`src/rtl/tx_ffe_prl.sv`:
```
// tx_ffe_prl: transmit feed-forward equalizer.
// Applies a signed FIR with pre/main/post cursor taps to a PAM-4 voltage stream.
// The pipeline has three stages: capture, multiply, then sum/round/clip.
// Coefficients are written to a shadow bank and copied to the active bank on commit.
// Optional feature: define TX_FFE_SAT_COUNT_EN to add the 16-bit saturating clip counter
// and its sat_count output port.
module tx_ffe_prl #(
    parameter int SIGNAL_RESOLUTION = 10,
    parameter int SYMBOL_SEPERATION = 56,
    parameter int NUM_TAPS          = 3,
    parameter int MAIN_CURSOR       = 1,
    parameter int COEF_WIDTH        = 8,
    parameter int COEF_FRAC         = 6,
    localparam int AW = (NUM_TAPS > 1) ? $clog2(NUM_TAPS) : 1
) (
    input  logic                                clk,
    input  logic                                rst,
    input  logic signed [SIGNAL_RESOLUTION-1:0] signal_in,
    input  logic                                signal_in_valid,
    input  logic                                coef_wr_en,
    input  logic        [AW-1:0]                coef_wr_addr,
    input  logic signed [COEF_WIDTH-1:0]        coef_wr_data,
    input  logic                                coef_commit,
    output logic signed [SIGNAL_RESOLUTION-1:0] signal_out,
    output logic                                signal_out_valid,
    output logic                                sat_flag
`ifdef TX_FFE_SAT_COUNT_EN
    ,
    output logic        [15:0]                  sat_count
`endif
);

    localparam int SR = SIGNAL_RESOLUTION;
    localparam int CW = COEF_WIDTH;
    localparam int PW = SR + CW;                 // full product width
    localparam int SW = PW + $clog2(NUM_TAPS);   // sum width with guard bits

    localparam logic signed [CW-1:0] CoefOne = CW'(1 << COEF_FRAC);
    localparam logic signed [SW-1:0] RndHalf = SW'(1 << (COEF_FRAC - 1));
    localparam logic signed [SW-1:0] OutMax  = SW'((2 ** (SR - 1)) - 1);
    localparam logic signed [SW-1:0] OutMin  = SW'(-(2 ** (SR - 1)));

    // Reject configurations that the datapath is not sized for.
    if (NUM_TAPS < 2 || NUM_TAPS > 8 || MAIN_CURSOR < 0 || MAIN_CURSOR >= NUM_TAPS ||
        COEF_FRAC < 1 || COEF_FRAC > CW - 2 || SYMBOL_SEPERATION <= 0) begin : g_bad_cfg
        $error("tx_ffe_prl: illegal parameter combination");
    end

    logic signed [SR-1:0] hist_q   [NUM_TAPS];
    logic signed [CW-1:0] shadow_q [NUM_TAPS];
    logic signed [CW-1:0] shadow_d [NUM_TAPS];
    logic signed [CW-1:0] active_q [NUM_TAPS];
    logic signed [CW-1:0] active_d [NUM_TAPS];
    logic signed [PW-1:0] prod_q   [NUM_TAPS];
    logic signed [PW-1:0] prod_d   [NUM_TAPS];
    logic [NUM_TAPS-1:0]  wr_hit;
    logic                 v1_q, v2_q;

    logic signed [SW-1:0] sum_d, rnd_d, shr_d;
    logic signed [SR-1:0] out_d;
    logic                 clip_d;

    // Coefficient bank update: writes land in shadow, commit copies with write-through.
    always_comb begin
        wr_hit = '0;
        for (int k = 0; k < NUM_TAPS; k++) begin
            // Out-of-range addresses match no tap and are dropped.
            wr_hit[k]   = coef_wr_en && (int'(coef_wr_addr) == k);
            shadow_d[k] = wr_hit[k] ? coef_wr_data : shadow_q[k];
            active_d[k] = coef_commit ? shadow_d[k] : active_q[k];
        end
    end

    // Coefficient banks; reset restores identity taps.
    always_ff @(posedge clk) begin
        for (int k = 0; k < NUM_TAPS; k++) begin
            if (rst) begin
                shadow_q[k] <= (k == MAIN_CURSOR) ? CoefOne : '0;
                active_q[k] <= (k == MAIN_CURSOR) ? CoefOne : '0;
            end else begin
                shadow_q[k] <= shadow_d[k];
                active_q[k] <= active_d[k];
            end
        end
    end

    // S1: sample history shifts only on valid input, so idle cycles leave no zeros behind.
    always_ff @(posedge clk) begin
        if (rst) begin
            for (int k = 0; k < NUM_TAPS; k++) hist_q[k] <= '0;
            v1_q <= 1'b0;
        end else begin
            if (signal_in_valid) begin
                for (int k = NUM_TAPS - 1; k > 0; k--) hist_q[k] <= hist_q[k - 1];
                hist_q[0] <= signal_in;
            end
            v1_q <= signal_in_valid;
        end
    end

    // S2 products at full precision.
    always_comb begin
        for (int k = 0; k < NUM_TAPS; k++) begin
            prod_d[k] = PW'(hist_q[k]) * PW'(active_q[k]);
        end
    end

    // S2: product registers and valid.
    always_ff @(posedge clk) begin
        if (rst) begin
            for (int k = 0; k < NUM_TAPS; k++) prod_q[k] <= '0;
            v2_q <= 1'b0;
        end else begin
            for (int k = 0; k < NUM_TAPS; k++) prod_q[k] <= prod_d[k];
            v2_q <= v1_q;
        end
    end

    // S3 datapath: guarded sum, round half up, arithmetic shift, clip to output range.
    always_comb begin
        sum_d = '0;
        for (int k = 0; k < NUM_TAPS; k++) begin
            sum_d = sum_d + SW'(prod_q[k]);
        end
        rnd_d = sum_d + RndHalf;
        shr_d = rnd_d >>> COEF_FRAC;
        if (shr_d > OutMax) begin
            out_d  = SR'(OutMax);
            clip_d = 1'b1;
        end else if (shr_d < OutMin) begin
            out_d  = SR'(OutMin);
            clip_d = 1'b1;
        end else begin
            out_d  = SR'(shr_d);
            clip_d = 1'b0;
        end
    end

    // S3: output registers hold their value between valid outputs.
    always_ff @(posedge clk) begin
        if (rst) begin
            signal_out       <= '0;
            sat_flag         <= 1'b0;
            signal_out_valid <= 1'b0;
        end else begin
            if (v2_q) begin
                signal_out <= out_d;
                sat_flag   <= clip_d;
            end
            signal_out_valid <= v2_q;
        end
    end

`ifdef TX_FFE_SAT_COUNT_EN
    // Clip counter advances together with each clipped output and sticks at all-ones.
    always_ff @(posedge clk) begin
        if (rst) begin
            sat_count <= '0;
        end else if (v2_q && clip_d && (sat_count != 16'hFFFF)) begin
            sat_count <= sat_count + 16'd1;
        end
    end
`endif

endmodule
```
`config.mk`:
```
export PLATFORM = ihp-sg13g2
export DESIGN_NAME = tx_ffe_prl
export DESIGN_NICKNAME = d
export VERILOG_FILES = /design/src/rtl/tx_ffe_prl.sv
export SDC_FILE = /design/constraint.sdc
export NUM_CORES = 1
export LEC_CHECK = 0
export ABC_CLOCK_PERIOD_IN_PS = 3000
export BUFFER_PORTS_ARGS = -buffer_cell sg13g2_buf_2
export CAP_MARGIN = 5
export CORE_UTILIZATION = 65
export DETAILED_ROUTE_END_ITERATION = 12
export PLACE_DENSITY_LB_ADDON = 0.05
export REMOVE_ABC_BUFFERS = 1
export SLEW_MARGIN = 20
export SYNTH_ARGS = -nofsm -noshare
export SYNTH_HDL_FRONTEND = slang
export SYNTH_SLANG_ARGS = --single-unit
```
`constraint.sdc`:
```
create_clock -name clk -period 3 [get_ports clk]
set_input_delay 0.15 -clock clk [delete_from_list [all_inputs] [get_ports clk]]
set_output_delay 0.15 -clock clk [all_outputs]
set_load 0.1 [all_outputs]
```
==> results of run 1 <==
[cell families after synthesis]
group	synth area share
multiplexers	0.0208
flip-flops	0.210
AO/OA/AOI/OAI	0.183
AND/OR/NAND/NOR	0.293
other	0.000213
buffers and inverters	0.0906
XOR/XNOR	0.202
[worst paths after layout]
check                       start       endpoint  depth (start not counted)
setup / recovery    hist_q[0][18]  prod_q[0][35]                         20
hold / removal    signal_in_valid  hist_q[0][17]                          3
setup reg to reg    hist_q[0][18]  prod_q[0][35]                         20
hold reg to reg              v1_q           v2_q                          1
[synthesized netlist by cell type]
| library cell | count | area (µm²) |
|---|---|---|
| sg13g2_xnor2_1 | 355 | 5150 |
| sg13g2_a21o_2 | 1 | 14.5 |
| sg13g2_nand3_1 | 53 | 481 |
| sg13g2_a21oi_1 | 218 | 1980 |
| sg13g2_a22oi_1 | 73 | 792 |
| sg13g2_a221oi_1 | 31 | 450 |
| sg13g2_and3_1 | 19 | 241 |
| sg13g2_buf_4 | 31 | 450 |
| sg13g2_inv_2 | 2 | 14.5 |
| sg13g2_and2_1 | 75 | 680 |
| sg13g2_buf_8 | 14 | 330 |
| sg13g2_nand2_1 | 415 | 3010 |
| sg13g2_tiehi | 1 | 7.26 |
| sg13g2_o21ai_1 | 251 | 2280 |
| sg13g2_and4_1 | 4 | 58.1 |
| sg13g2_dfrbpq_1 | 146 | 7150 |
| sg13g2_nor2_1 | 261 | 1890 |
| sg13g2_nor2b_2 | 2 | 25.4 |
| sg13g2_buf_2 | 83 | 753 |
| sg13g2_or3_1 | 11 | 140 |
| sg13g2_buf_1 | 150 | 1090 |
| sg13g2_or2_1 | 53 | 481 |
| sg13g2_nor3_2 | 2 | 32.7 |
| sg13g2_a21oi_2 | 3 | 43.5 |
| sg13g2_a21o_1 | 52 | 660 |
| sg13g2_mux2_1 | 39 | 708 |
| sg13g2_or4_1 | 1 | 14.5 |
| sg13g2_nand2_2 | 2 | 21.8 |
| sg13g2_xor2_1 | 119 | 1730 |
| sg13g2_nor4_1 | 4 | 43.5 |
| sg13g2_nor2_2 | 2 | 21.8 |
| sg13g2_nand2b_1 | 104 | 943 |
| sg13g2_inv_1 | 73 | 397 |
| sg13g2_nand4_1 | 32 | 348 |
| sg13g2_nor3_1 | 49 | 445 |
| sg13g2_nor2b_1 | 94 | 853 |
| sg13g2_buf_16 | 1 | 45.4 |
| sg13g2_nand3b_1 | 17 | 216 |
[layout make-up]
type | count | share of cell area
Multi-Input combinational cell | 2342 | 0.624
Sequential cell | 146 | 0.188
Timing Repair Buffer | 477 | 0.109
Clock buffer | 49 | 0.0392
Tie cell | 146 | 0.0276
Inverter | 75 | 0.0109
Clock inverter | 14 | 0.00198
[per-layer routing]
metal,routed length (µm),GRT usage,vias to the layer above
Metal5,27,0,-
Metal4,4580,0.00378,4
Metal3,28500,0.190,785
Metal2,37100,0.329,8725
Metal1,-,-,10100
[tightest hold or removal path, stage by stage]
cell and delay [ps]:
sg13g2_buf_2 110, sg13g2_nand2_1 60, sg13g2_a21oi_1 50
[through the flow]
stage | utilization | cells
finish | 0.743 | 3249
global route | 0.743 | 3249
CTS | 0.718 | 3152
detailed placement | 0.679 | 3053
global placement | 0.679 | 3053
floorplan | - | 2709
[flip-flops by register name, summed over array words and instances, names as in the netlist]
register and count:
prod_q 54, sat_flag 1, v1_q 1, signal_out_valid 1, v2_q 1, hist_q 30
shadow_q 24, signal_out 10, active_q 24
[power by group through the flow]
stage / clock network, µW / logic, µW / registers (µW)
global route: 2480 / 690 / 2760
detailed placement: 0 / 578 / 2770
floorplan: 0 / 339 / 2820
global placement: 0 / 563 / 2770
finish: 2350 / 629 / 2760
CTS: 2370 / 597 / 2750
[repair_timing]
item,4_1_cts,5_1_grt
setup buffers,23,97
hold buffers,13,0
gates resized for setup,21,124
setup endpoints to repair,13,26
hold endpoints to repair,16,0
pin swaps,35,131
[cells in the final DEF, fill, tap and decap left out, types with 54 or more instances in the layout]
cell type	count
sg13g2_xnor2_1	355
sg13g2_buf_2	84
sg13g2_a21oi_1	207
sg13g2_buf_8	54
sg13g2_a22oi_1	73
sg13g2_nor2b_1	92
sg13g2_inv_1	86
sg13g2_o21ai_1	251
sg13g2_buf_1	345
sg13g2_nand2_1	395
sg13g2_nor2_1	256
sg13g2_tiehi	146
sg13g2_xor2_1	119
sg13g2_and2_1	73
sg13g2_dfrbpq_1	116
sg13g2_nand2b_1	103
==> impl_metrics.prom, run 1 <==
# TYPE chip_impl_metric gauge
chip_impl_info{name="run_status",value="finished, violations left"} 1
chip_impl_info{name="violations_in_the_final_reports",value="max-fanout violations, negative setup slack"} 1
chip_impl_metric{name="number_of_h_tree_levels",unit=""} 5
chip_impl_metric{name="dr.first_iter.drc_count",unit=""} 1295
chip_impl_info{name="worst_hold_path_type",value="primary input to flip-flop"} 1
chip_impl_metric{name="clkTransAtPathRegs",unit="ps"} 30
chip_impl_metric{name="core_region_area",unit="µm²"} 51700
chip_impl_metric{name="final.period_utilization",unit=""} 1.03
chip_impl_metric{name="netSwitchingFraction",unit=""} 0.204
chip_impl_metric{name="die_height",unit="µm"} 264
chip_impl_metric{name="grtUsageTotal",unit=""} 0.127
chip_impl_metric{name="via_count_of_the_first_global_routing_pass",unit=""} 18100
chip_impl_metric{name="grt_first_pass_wirelength",unit="mm"} 109
chip_impl_metric{name="power-per-cell-area",unit="nW/µm²"} 149
chip_impl_metric{name="maxCapViolCount",unit=""} 0
chip_impl_metric{name="maximum_number_of_pins_on_one_net_before_global_route_repair",unit=""} 17
chip_impl_info{name="unrepaired_setup_endpoints_after_global_routing",value="true"} 1
chip_impl_metric{name="postSynthRegisterBits",unit=""} 146
chip_impl_info{name="worst-setup-path-type",value="flip-flop to flip-flop"} 1
chip_impl_info{name="clock_tree.root_cell",value="sg13g2_buf_8"} 1
chip_impl_metric{name="timing.critical_path.slowest_cell_delay",unit="ps"} 280
chip_impl_metric{name="num_rows",unit=""} 60
chip_impl_metric{name="max_freq",unit="MHz"} 323
chip_impl_metric{name="timing.slew.headroom",unit=""} 0.719
chip_impl_metric{name="power_leakage",unit="µW"} 1.05
chip_impl_metric{name="final_critical_path_setup_slack",unit="ps"} -91.6
chip_impl_metric{name="clock-skew-final",unit="ps"} 11.1
chip_impl_metric{name="synthesized_area_per_cell",unit="µm²"} 12.0
chip_impl_metric{name="design.final.nets",unit=""} 3262
chip_impl_metric{name="drv_fanout",unit=""} 1
chip_impl_metric{name="finalHoldViolCount",unit=""} 0
chip_impl_metric{name="drc",unit=""} 0
chip_impl_info{name="critical-path-top-delay-family",value="simple AND/OR/NAND/NOR gates"} 1
chip_impl_metric{name="synth.yosys.seq_area_share",unit=""} 0.210
chip_impl_info{name="worstSetupStartpointType",value="flip-flop"} 1
chip_impl_metric{name="tap_cells",unit=""} 0
chip_impl_metric{name="power_switching",unit="µW"} 1170
chip_impl_metric{name="setup_viol",unit=""} 5
chip_impl_metric{name="minimum_hold_slack",unit="ps"} 42.9
chip_impl_metric{name="clk_latency",unit="ps"} 370
chip_impl_metric{name="global_route.overflow_total",unit=""} 0
chip_impl_metric{name="die_area",unit="µm²"} 69500
chip_impl_metric{name="preCtsSetupSlack",unit="ps"} -69.5
chip_impl_metric{name="antenna_found_initial",unit=""} 0
chip_impl_info{name="end_kind",value="flip-flop"} 1
chip_impl_metric{name="p_int",unit="µW"} 4560
chip_impl_metric{name="final_layout_size_suffix_gt1_frac",unit=""} 0.0809
chip_impl_metric{name="totalNegativeSetupSlack",unit="ps"} -324
chip_impl_metric{name="netlist_area",unit="µm²"} 34000
chip_impl_metric{name="timing.critical_path.arrival",unit="ps"} 3340
chip_impl_metric{name="place.port_buffers",unit=""} 36
chip_impl_metric{name="area.growth.synth_to_final",unit="%"} 13.0
chip_impl_metric{name="clock_tree.buffer_depth",unit=""} 3
chip_impl_metric{name="drt-pass1-iter-count",unit=""} 5
chip_impl_metric{name="sequential_power_share",unit=""} 0.480
chip_impl_metric{name="totalPowerFinal",unit="µW"} 5740
chip_impl_metric{name="power.combinational.fraction",unit=""} 0.110
chip_impl_metric{name="drv_slew",unit=""} 0
chip_impl_metric{name="cts.sinks",unit=""} 146
chip_impl_metric{name="antenna_left",unit=""} 0
chip_impl_metric{name="ioPinCount",unit=""} 37
chip_impl_metric{name="multi_input_area",unit="µm²"} 24000
chip_impl_metric{name="worstPathMaxFanout",unit=""} 8
chip_impl_metric{name="synth.lib_cells_used.distinct",unit=""} 38
chip_impl_metric{name="fillers",unit=""} 2508
chip_impl_metric{name="insertedDiodeCount",unit=""} 0
chip_impl_metric{name="drt-wirelength-per-cell",unit="µm"} 21.6
chip_impl_metric{name="worst-slew-pin-transition",unit="ps"} 705
chip_impl_metric{name="power.share.clock",unit=""} 0.410
chip_impl_metric{name="timing.reg2reg.setup_slack",unit="ps"} -90
chip_impl_metric{name="instance_area_after_placement",unit="µm²"} 35100
chip_impl_metric{name="req_time_crit_path",unit="ps"} 3250
chip_impl_metric{name="route.vias.total",unit=""} 19600
chip_impl_metric{name="final_cell_area",unit="µm²"} 38400
chip_impl_metric{name="yosys_warnings",unit=""} 2
chip_impl_metric{name="numCtsBuffers",unit=""} 49
chip_impl_metric{name="worst_ir_drop_vdd",unit="µV"} 3800
chip_impl_info{name="cell_chain_critical_path",value="buf_2 > and2_1 > mux2_1 > a21o_1 > a22oi_1 > a22oi_1 > xnor2_1 > xnor2_1 > xnor2_1 > nand2_2 > and4_1 > or4_1 > o21ai_1 > nand3_1 > buf_1 > o21ai_1 > and3_2 > nand2_1 > a21oi_2 > nor3_2"} 1
chip_impl_info{name="path_common_cell",value="sg13g2_xnor2_1"} 1
chip_impl_info{name="timing.critical_path.slowest_stage_cell",value="sg13g2_dfrbpq_1"} 1
chip_impl_metric{name="synthCells",unit=""} 2843
chip_impl_metric{name="dp_hpwl",unit="mm"} 54.1
chip_impl_info{name="tritoncts",value="built"} 1
chip_impl_metric{name="final.min_clock_period",unit="ps"} 3090
chip_impl_metric{name="number_of_vias_per_cell_after_detailed_routing",unit=""} 6.03
chip_impl_metric{name="area_used_by_sequential_logic_in_the_layout",unit="µm²"} 7210
chip_impl_metric{name="floorplan.initialDensity",unit=""} 0.657
chip_impl_metric{name="routed_wirelength",unit="mm"} 70.1
chip_impl_metric{name="critPathBufInv",unit=""} 2
chip_impl_metric{name="globalplace.congestion",unit=""} 0.497
chip_impl_metric{name="die_x",unit="µm"} 264
Power figures use the tool's default switching activity.
==> run 2, diff against run 1 <==
--- a/config.mk
+++ b/config.mk
@@ -7,10 +7,10 @@
 export LEC_CHECK = 0
 export ABC_CLOCK_PERIOD_IN_PS = 3000
 export BUFFER_PORTS_ARGS = -buffer_cell sg13g2_buf_2
-export CAP_MARGIN = 5
 export CORE_UTILIZATION = 65
 export DETAILED_ROUTE_END_ITERATION = 12
 export PLACE_DENSITY_LB_ADDON = 0.05
+export RECOVER_POWER = 25
 export REMOVE_ABC_BUFFERS = 1
 export SLEW_MARGIN = 20
 export SYNTH_ARGS = -nofsm -noshare
==> run 2 against run 1 <==
The flow still finishes with violations (max-fanout violations, negative setup slack). Total power about the same. Register-to-register slack about the same. Cell area about the same. Sequential cell count unchanged. Clock-buffer cell count unchanged. Via count about the same.
==> impl_metrics.prom, run 2 (synthesis gave the netlist of run 1 again) <==
# TYPE chip_impl_metric gauge
chip_impl_metric{name="number_of_h_tree_levels",unit=""} 5
chip_impl_metric{name="area.growth.synth_to_final",unit="%"} 13.0
chip_impl_metric{name="via_count_of_the_first_global_routing_pass",unit=""} 18100
chip_impl_metric{name="maxCapViolCount",unit=""} 0
chip_impl_info{name="layout.cells.most_common",value="sg13g2_nand2_1"} 1
chip_impl_metric{name="dp_hpwl",unit="mm"} 54.1
chip_impl_metric{name="drv_fanout",unit=""} 1
chip_impl_metric{name="timing.slew.headroom",unit=""} 0.719
chip_impl_info{name="regMostFlops",value="prod_q"} 1
chip_impl_metric{name="tap_cells",unit=""} 0
chip_impl_metric{name="antenna_found_initial",unit=""} 0
chip_impl_metric{name="core_region_area",unit="µm²"} 51700
chip_impl_metric{name="power.share.clock",unit=""} 0.410
chip_impl_metric{name="place.port_buffers",unit=""} 36
chip_impl_metric{name="global_route.overflow_total",unit=""} 0
chip_impl_metric{name="minimum_hold_slack",unit="ps"} 43.0
chip_impl_metric{name="max_freq",unit="MHz"} 323
chip_impl_metric{name="p_int",unit="µW"} 4560
chip_impl_metric{name="drt-wirelength-per-cell",unit="µm"} 21.6
chip_impl_metric{name="clock-skew-final",unit="ps"} 11.1
chip_impl_metric{name="globalplace.congestion",unit=""} 0.497
chip_impl_info{name="mostFrequentLayoutCells",value="sg13g2_nand2_1, sg13g2_xnor2_1, sg13g2_buf_1, sg13g2_nor2_1, sg13g2_o21ai_1"} 1
chip_impl_metric{name="grt_first_pass_wirelength",unit="mm"} 109
chip_impl_info{name="worstSetupStartpointType",value="flip-flop"} 1
chip_impl_metric{name="power_switching",unit="µW"} 1170
chip_impl_info{name="cell_chain_critical_path",value="buf_2 > and2_1 > mux2_1 > a21o_1 > a22oi_1 > a22oi_1 > xnor2_1 > xnor2_1 > xnor2_1 > nand2_2 > and4_1 > or4_1 > o21ai_1 > nand3_1 > buf_1 > o21ai_1 > and3_2 > nand2_1 > a21oi_2 > nor3_2"} 1
chip_impl_info{name="reg.largest.list",value="prod_q (54), hist_q (30)"} 1
chip_impl_metric{name="place_inst",unit=""} 3053
chip_impl_metric{name="clk_latency",unit="ps"} 370
chip_impl_metric{name="preCtsSetupSlack",unit="ps"} -69.5
chip_impl_metric{name="fin_cells",unit=""} 3249
chip_impl_info{name="run_status",value="finished, violations left"} 1
chip_impl_info{name="critical-path-top-delay-family",value="simple AND/OR/NAND/NOR gates"} 1
chip_impl_metric{name="req_time_crit_path",unit="ps"} 3250
chip_impl_metric{name="final_layout_size_suffix_gt1_frac",unit=""} 0.0803
chip_impl_metric{name="grtUsageTotal",unit=""} 0.127
chip_impl_metric{name="insertedDiodeCount",unit=""} 0
chip_impl_info{name="worst-setup-path-type",value="flip-flop to flip-flop"} 1
chip_impl_metric{name="netSwitchingFraction",unit=""} 0.204
chip_impl_info{name="end_kind",value="flip-flop"} 1
chip_impl_metric{name="die_area",unit="µm²"} 69500
chip_impl_metric{name="routed_wirelength",unit="mm"} 70.1
chip_impl_metric{name="totalPowerFinal",unit="µW"} 5740
chip_impl_metric{name="antenna_left",unit=""} 0
chip_impl_metric{name="drt-pass1-iter-count",unit=""} 5
chip_impl_metric{name="timing.critical_path.slowest_cell_delay",unit="ps"} 290
chip_impl_info{name="violations_in_the_final_reports",value="max-fanout violations, negative setup slack"} 1
chip_impl_metric{name="numCtsBuffers",unit=""} 49
chip_impl_metric{name="floorplan.initialDensity",unit=""} 0.657
chip_impl_metric{name="worstPathMaxFanout",unit=""} 8
chip_impl_metric{name="critPathBufInv",unit=""} 2
chip_impl_metric{name="final_critical_path_setup_slack",unit="ps"} -91.9
chip_impl_metric{name="clkTransAtPathRegs",unit="ps"} 30
chip_impl_metric{name="ioPinCount",unit=""} 37
chip_impl_info{name="path_common_cell",value="sg13g2_xnor2_1"} 1
chip_impl_info{name="tritoncts",value="built"} 1
chip_impl_metric{name="die_x",unit="µm"} 264
chip_impl_info{name="worst_hold_path_type",value="primary input to flip-flop"} 1
chip_impl_metric{name="drc",unit=""} 0
chip_impl_metric{name="power_leakage",unit="µW"} 1.05
chip_impl_metric{name="final.min_clock_period",unit="ps"} 3090
chip_impl_metric{name="final.period_utilization",unit=""} 1.03
chip_impl_metric{name="timing.critical_path.arrival",unit="ps"} 3340
chip_impl_info{name="timing.critical_path.slowest_stage_cell",value="sg13g2_dfrbpq_1"} 1
chip_impl_info{name="clock_tree.root_cell",value="sg13g2_buf_8"} 1
chip_impl_metric{name="power.combinational.fraction",unit=""} 0.110
chip_impl_info{name="unrepaired_setup_endpoints_after_global_routing",value="true"} 1
chip_impl_metric{name="maximum_number_of_pins_on_one_net_before_global_route_repair",unit=""} 17
chip_impl_metric{name="worst-slew-pin-transition",unit="ps"} 705
chip_impl_metric{name="number_of_vias_per_cell_after_detailed_routing",unit=""} 6.03
chip_impl_metric{name="sequential_power_share",unit=""} 0.480
chip_impl_metric{name="dr.first_iter.drc_count",unit=""} 1293
chip_impl_metric{name="largest_reg_flops",unit=""} 54
chip_impl_metric{name="power-per-cell-area",unit="nW/µm²"} 149
chip_impl_metric{name="clock_tree.buffer_depth",unit=""} 3
chip_impl_metric{name="cts.sinks",unit=""} 146
chip_impl_metric{name="design.final.nets",unit=""} 3262
chip_impl_metric{name="finalHoldViolCount",unit=""} 0
chip_impl_metric{name="die_height",unit="µm"} 264
chip_impl_metric{name="num_rows",unit=""} 60
chip_impl_metric{name="setup_viol",unit=""} 5
chip_impl_metric{name="drv_slew",unit=""} 0
chip_impl_metric{name="worst_ir_drop_vdd",unit="µV"} 3800
chip_impl_metric{name="route.vias.total",unit=""} 19600
[run 2: cell count changes in the layout (fill, tap and decap cells not counted)]
cell	change
sg13g2_buf_2	-2
sg13g2_buf_1	+2
[run 2: routing by layer]
metal | vias to the layer above | wire length (µm) | GRT usage
Metal2 | 8730 | 37100 | 0.329
Metal3 | 787 | 28500 | 0.190
Metal5 | - | 29 | 0
Metal4 | 6 | 4570 | 0.00378
Metal1 | 10100 | - | -
[run 2: per-stage QoR]
stage / setup TNS, ps / cell area (µm²) / util
after detailed placement: -221 / 35100 / 0.679
after global placement: 0 / 35100 / 0.679
final: -327 / 38400 / 0.743
after global routing: -2990 / 38400 / 0.743
after floorplan: -1020 / 32400 / -
after CTS: 0 / 37100 / 0.718
[run 2: final timing paths]
kind | start | end | slack (ps) | cells after the start
worst max register to register | hist_q[0][18] | prod_q[0][35] | -90 | 20
worst min-delay path | signal_in_valid | hist_q[0][17] | 40 | 3
worst max-delay path | hist_q[0][18] | prod_q[0][35] | -90 | 20
worst min register to register | v1_q | v2_q | 260 | 1
[run 2: cell type report]
cell class,instances,area [µm²]
flip-flops and latches,146,7210
clock buffers,49,1500
multi-input cells,2342,24000
tie cells,146,1060
inverters,75,417
clock inverters,14,76.2
repair buffers,477,4170
fillers,2510,13300
[run 2: worst register-to-register path: stages, from the launching register on]
cell and delay, ps:
sg13g2_dfrbpq_1 290, sg13g2_buf_2 180, sg13g2_and2_1 140, sg13g2_mux2_1 200, sg13g2_a21o_1 130, sg13g2_a22oi_1 90
sg13g2_a22oi_1 90, sg13g2_xnor2_1 120, sg13g2_xnor2_1 120, sg13g2_xnor2_1 210, sg13g2_nand2_2 110, sg13g2_and4_1 110
sg13g2_or4_1 230, sg13g2_o21ai_1 200, sg13g2_nand3_1 190, sg13g2_buf_1 120, sg13g2_o21ai_1 40, sg13g2_and3_2 170
sg13g2_nand2_1 80, sg13g2_a21oi_2 90, sg13g2_nor3_2 50
[run 2: repair_timing]
action | in CTS | in global routing
hold endpoints to repair | 16 | 0
resized for setup | 21 | 124
setup buffers | 23 | 97
hold buffers | 13 | 0
pin swaps | 35 | 131
endpoints found under the setup margin | 13 | 26
[run 2: power groups by stage]
stage                     Clock (µW)  Sequential [µW]  Combinational [µW]
after floorplan                    0             2820                 339
after global placement             0             2770                 563
after detailed placement           0             2770                 578
after CTS                       2370             2750                 597
after global routing            2480             2760                 690
final                           2350             2760                 629
==> run 3, diff against run 2 <==
--- a/config.mk
+++ b/config.mk
@@ -6,7 +6,8 @@
 export NUM_CORES = 1
 export LEC_CHECK = 0
 export ABC_CLOCK_PERIOD_IN_PS = 3000
-export BUFFER_PORTS_ARGS = -buffer_cell sg13g2_buf_2
+export BUFFER_PORTS_ARGS = -buffer_cell sg13g2_buf_4
+export CORE_MARGIN = 17
 export CORE_UTILIZATION = 65
 export DETAILED_ROUTE_END_ITERATION = 12
 export PLACE_DENSITY_LB_ADDON = 0.05
==> run 3 against run 2 <==
The flow still finishes with violations (max-fanout violations, negative setup slack). Sequential cell count unchanged. Global-route usage shrank 0.092 points. Fmax up 2.0%. Total power is 0.94% higher. Clock power is essentially flat. Critical path depth rose by 1. Critical endpoint unchanged. Largest cell class unchanged. Highest routed layer unchanged.
==> impl_metrics.prom, run 3 (synthesis gave the netlist of run 1 again) <==
# TYPE chip_impl_metric gauge
chip_impl_info{name="layout.cells.most_common",value="sg13g2_nand2_1"} 1
chip_impl_metric{name="cts.sinks",unit=""} 146
chip_impl_info{name="worstSetupStartpointType",value="flip-flop"} 1
chip_impl_metric{name="number_of_vias_per_cell_after_detailed_routing",unit=""} 6.12
chip_impl_info{name="regMostFlops",value="prod_q"} 1
chip_impl_metric{name="clock_tree.buffer_depth",unit=""} 3
chip_impl_metric{name="die_area",unit="µm²"} 69000
chip_impl_metric{name="route.vias.total",unit=""} 20100
chip_impl_metric{name="totalNegativeSetupSlack",unit="ps"} -60.4
chip_impl_metric{name="number_of_h_tree_levels",unit=""} 5
chip_impl_info{name="timing.critical_path.slowest_stage_cell",value="sg13g2_or4_1"} 1
chip_impl_metric{name="drt-wirelength-per-cell",unit="µm"} 21.9
chip_impl_metric{name="final_critical_path_setup_slack",unit="ps"} -32.6
chip_impl_metric{name="critPathBufInv",unit=""} 5
chip_impl_metric{name="routed_wirelength",unit="mm"} 71.9
chip_impl_metric{name="global_route.usage.metal4",unit=""} 0.00118
chip_impl_info{name="worst-setup-path-type",value="flip-flop to flip-flop"} 1
chip_impl_metric{name="design.final.nets",unit=""} 3301
chip_impl_metric{name="clkTransAtPathRegs",unit="ps"} 30
chip_impl_metric{name="maxCapViolCount",unit=""} 0
chip_impl_info{name="end_kind",value="flip-flop"} 1
chip_impl_metric{name="die_x",unit="µm"} 263
chip_impl_info{name="unrepaired_setup_endpoints_after_global_routing",value="true"} 1
chip_impl_metric{name="setup_viol",unit=""} 3
chip_impl_info{name="cell_chain_critical_path",value="buf_2 > buf_1 > and4_1 > xor2_1 > xnor2_1 > buf_2 > o21ai_1 > o21ai_1 > a221oi_1 > buf_2 > o21ai_1 > and3_1 > or4_1 > o21ai_1 > nand3_1 > buf_1 > o21ai_1 > and3_2 > o21ai_1 > a21oi_2 > nor3_2"} 1
chip_impl_metric{name="worst_ir_drop_vdd",unit="µV"} 5040
chip_impl_metric{name="via_count_of_the_first_global_routing_pass",unit=""} 18100
chip_impl_metric{name="clock-skew-final",unit="ps"} 11.6
chip_impl_metric{name="fillers",unit=""} 2356
chip_impl_info{name="clock_tree.root_cell",value="sg13g2_buf_8"} 1
chip_impl_info{name="path_common_cell",value="sg13g2_o21ai_1"} 1
chip_impl_metric{name="req_time_crit_path",unit="ps"} 3260
chip_impl_metric{name="worstPathMaxFanout",unit=""} 3
chip_impl_metric{name="global_route.usage.metal3",unit=""} 0.187
chip_impl_metric{name="timing.critical_path.arrival",unit="ps"} 3290
chip_impl_metric{name="final.period_utilization",unit=""} 1.01
chip_impl_metric{name="insertedDiodeCount",unit=""} 0
chip_impl_metric{name="clk_latency",unit="ps"} 370
chip_impl_metric{name="layout.core_utilization",unit=""} 0.770
chip_impl_metric{name="drt-pass1-iter-count",unit=""} 5
chip_impl_info{name="run_status",value="finished, violations left"} 1
chip_impl_info{name="mostFrequentLayoutCells",value="sg13g2_nand2_1, sg13g2_buf_1, sg13g2_xnor2_1, sg13g2_o21ai_1, sg13g2_nor2_1"} 1
chip_impl_metric{name="die_height",unit="µm"} 263
chip_impl_metric{name="core_region_area",unit="µm²"} 50800
chip_impl_metric{name="timing.slew.headroom",unit=""} 0.717
chip_impl_metric{name="antenna_found_initial",unit=""} 0
chip_impl_metric{name="numCtsBuffers",unit=""} 49
chip_impl_metric{name="power_leakage",unit="µW"} 0.964
chip_impl_metric{name="maximum_number_of_pins_on_one_net_before_global_route_repair",unit=""} 17
chip_impl_metric{name="grt_first_pass_wirelength",unit="mm"} 109
chip_impl_metric{name="drv_slew",unit=""} 0
chip_impl_info{name="worst_hold_path_type",value="primary input to flip-flop"} 1
chip_impl_metric{name="floorplan.initialDensity",unit=""} 0.669
chip_impl_metric{name="globalplace.congestion",unit=""} 0.492
chip_impl_metric{name="max_freq",unit="MHz"} 330
chip_impl_metric{name="drv_fanout",unit=""} 1
chip_impl_metric{name="place.port_buffers",unit=""} 36
chip_impl_metric{name="area.growth.synth_to_final",unit="%"} 15.2
chip_impl_metric{name="dr.first_iter.drc_count",unit=""} 1495
chip_impl_info{name="critical-path-top-delay-family",value="simple AND/OR/NAND/NOR gates"} 1
chip_impl_metric{name="final_layout_size_suffix_gt1_frac",unit=""} 0.0958
chip_impl_metric{name="ioPinCount",unit=""} 37
chip_impl_metric{name="antenna_left",unit=""} 0
chip_impl_info{name="top_usage_layer",value="Metal2"} 1
chip_impl_metric{name="finalHoldViolCount",unit=""} 0
chip_impl_metric{name="grt_use_metal2",unit=""} 0.331
chip_impl_info{name="reg.largest.list",value="prod_q (54), hist_q (30)"} 1
chip_impl_metric{name="power-per-cell-area",unit="nW/µm²"} 148
chip_impl_metric{name="largest_reg_flops",unit=""} 54
chip_impl_metric{name="grtUsageTotal",unit=""} 0.126
chip_impl_info{name="violations_in_the_final_reports",value="max-fanout violations, negative setup slack"} 1
chip_impl_metric{name="drc",unit=""} 0
chip_impl_metric{name="tap_cells",unit=""} 0
chip_impl_metric{name="dp_hpwl",unit="mm"} 53.9
chip_impl_metric{name="worst-slew-pin-transition",unit="ps"} 710
chip_impl_metric{name="totalPowerFinal",unit="µW"} 5790
chip_impl_metric{name="timing.critical_path.slowest_cell_delay",unit="ps"} 240
chip_impl_info{name="tritoncts",value="built"} 1
chip_impl_metric{name="num_rows",unit=""} 59
chip_impl_metric{name="global_route.overflow_total",unit=""} 0
chip_impl_metric{name="final.min_clock_period",unit="ps"} 3030
==> run 3: changes by cell type in the layout (fill, tap and decap cells not counted), sizes merged <==
| cell | before | now |
|---|---|---|
| dlygate4sd2 | 0 | 1 |
| buf | 513 | 548 |
| dlygate4sd3 | 13 | 16 |
==> run 3: layout make-up <==
| class | instances | area [µm²] | area share |
|---|---|---|---|
| timing repair buffer | 516 | 4750 | 0.121 |
| sequential | 146 | 7220 | 0.185 |
| clock inverter | 14 | 76.2 | 0.00195 |
| tie | 146 | 1060 | 0.0271 |
| clock buffer | 49 | 1500 | 0.0384 |
| multi-input combinational | 2342 | 24100 | 0.616 |
| inverter | 75 | 417 | 0.0107 |
==> run 3: report_power, final <==
group          internal (µW)  switching [µW]  total, µW
Sequential              2710            44.5       2760
Clock                   1600             768       2360
Combinational            281             385        666
Total                   4590            1200       5790
==> run 3: worst paths after layout <==
check,startpoint,to,slack (ps),cells after the start
worst max-delay path,active_q[1][2],prod_q[0][35],-30,21
worst min-delay path,coef_wr_data[0],shadow_q[2][0],70,3
worst max register to register,active_q[1][2],prod_q[0][35],-30,21
worst min register to register,v1_q,v2_q,270,1
==> run 3: worst register-to-register path: cells and delay by family (launching register included) <==
kind | cells | stage delay, ps
simple gates | 6 | 960
compound gates | 8 | 950
buf+inv | 5 | 530
xor+xnor | 2 | 280
flops | 1 | 210
==> run 3: repair_timing <==
item                       4_1_cts  5_1_grt
gates resized for setup          4      198
pin swaps                       13      175
hold buffers                    16        0
hold endpoints to repair        14        0
setup endpoints to repair       10       27
setup buffers                   14      150
==> run 3: routing by layer <==
layer,vias to the layer above,wire length (µm)
Metal2,9007,38100
Metal4,11,5180
Metal1,10200,-
Metal3,933,28500
Metal5,-,46
==> run 3: metrics by stage <==
| step | hold slack [ps] | instance area, µm² | setup slack, ps | std cells |
|---|---|---|---|---|
| after floorplan | 203 | 32400 | -287 | 2709 |
| after global placement | 259 | 35300 | 35.4 | 3047 |
| after detailed placement | 265 | 35300 | -65.2 | 3047 |
| after CTS | 41.3 | 37300 | -4.74 | 3140 |
| after global routing | 37.5 | 39200 | -258 | 3288 |
| final | 68.1 | 39200 | -32.6 | 3288 |
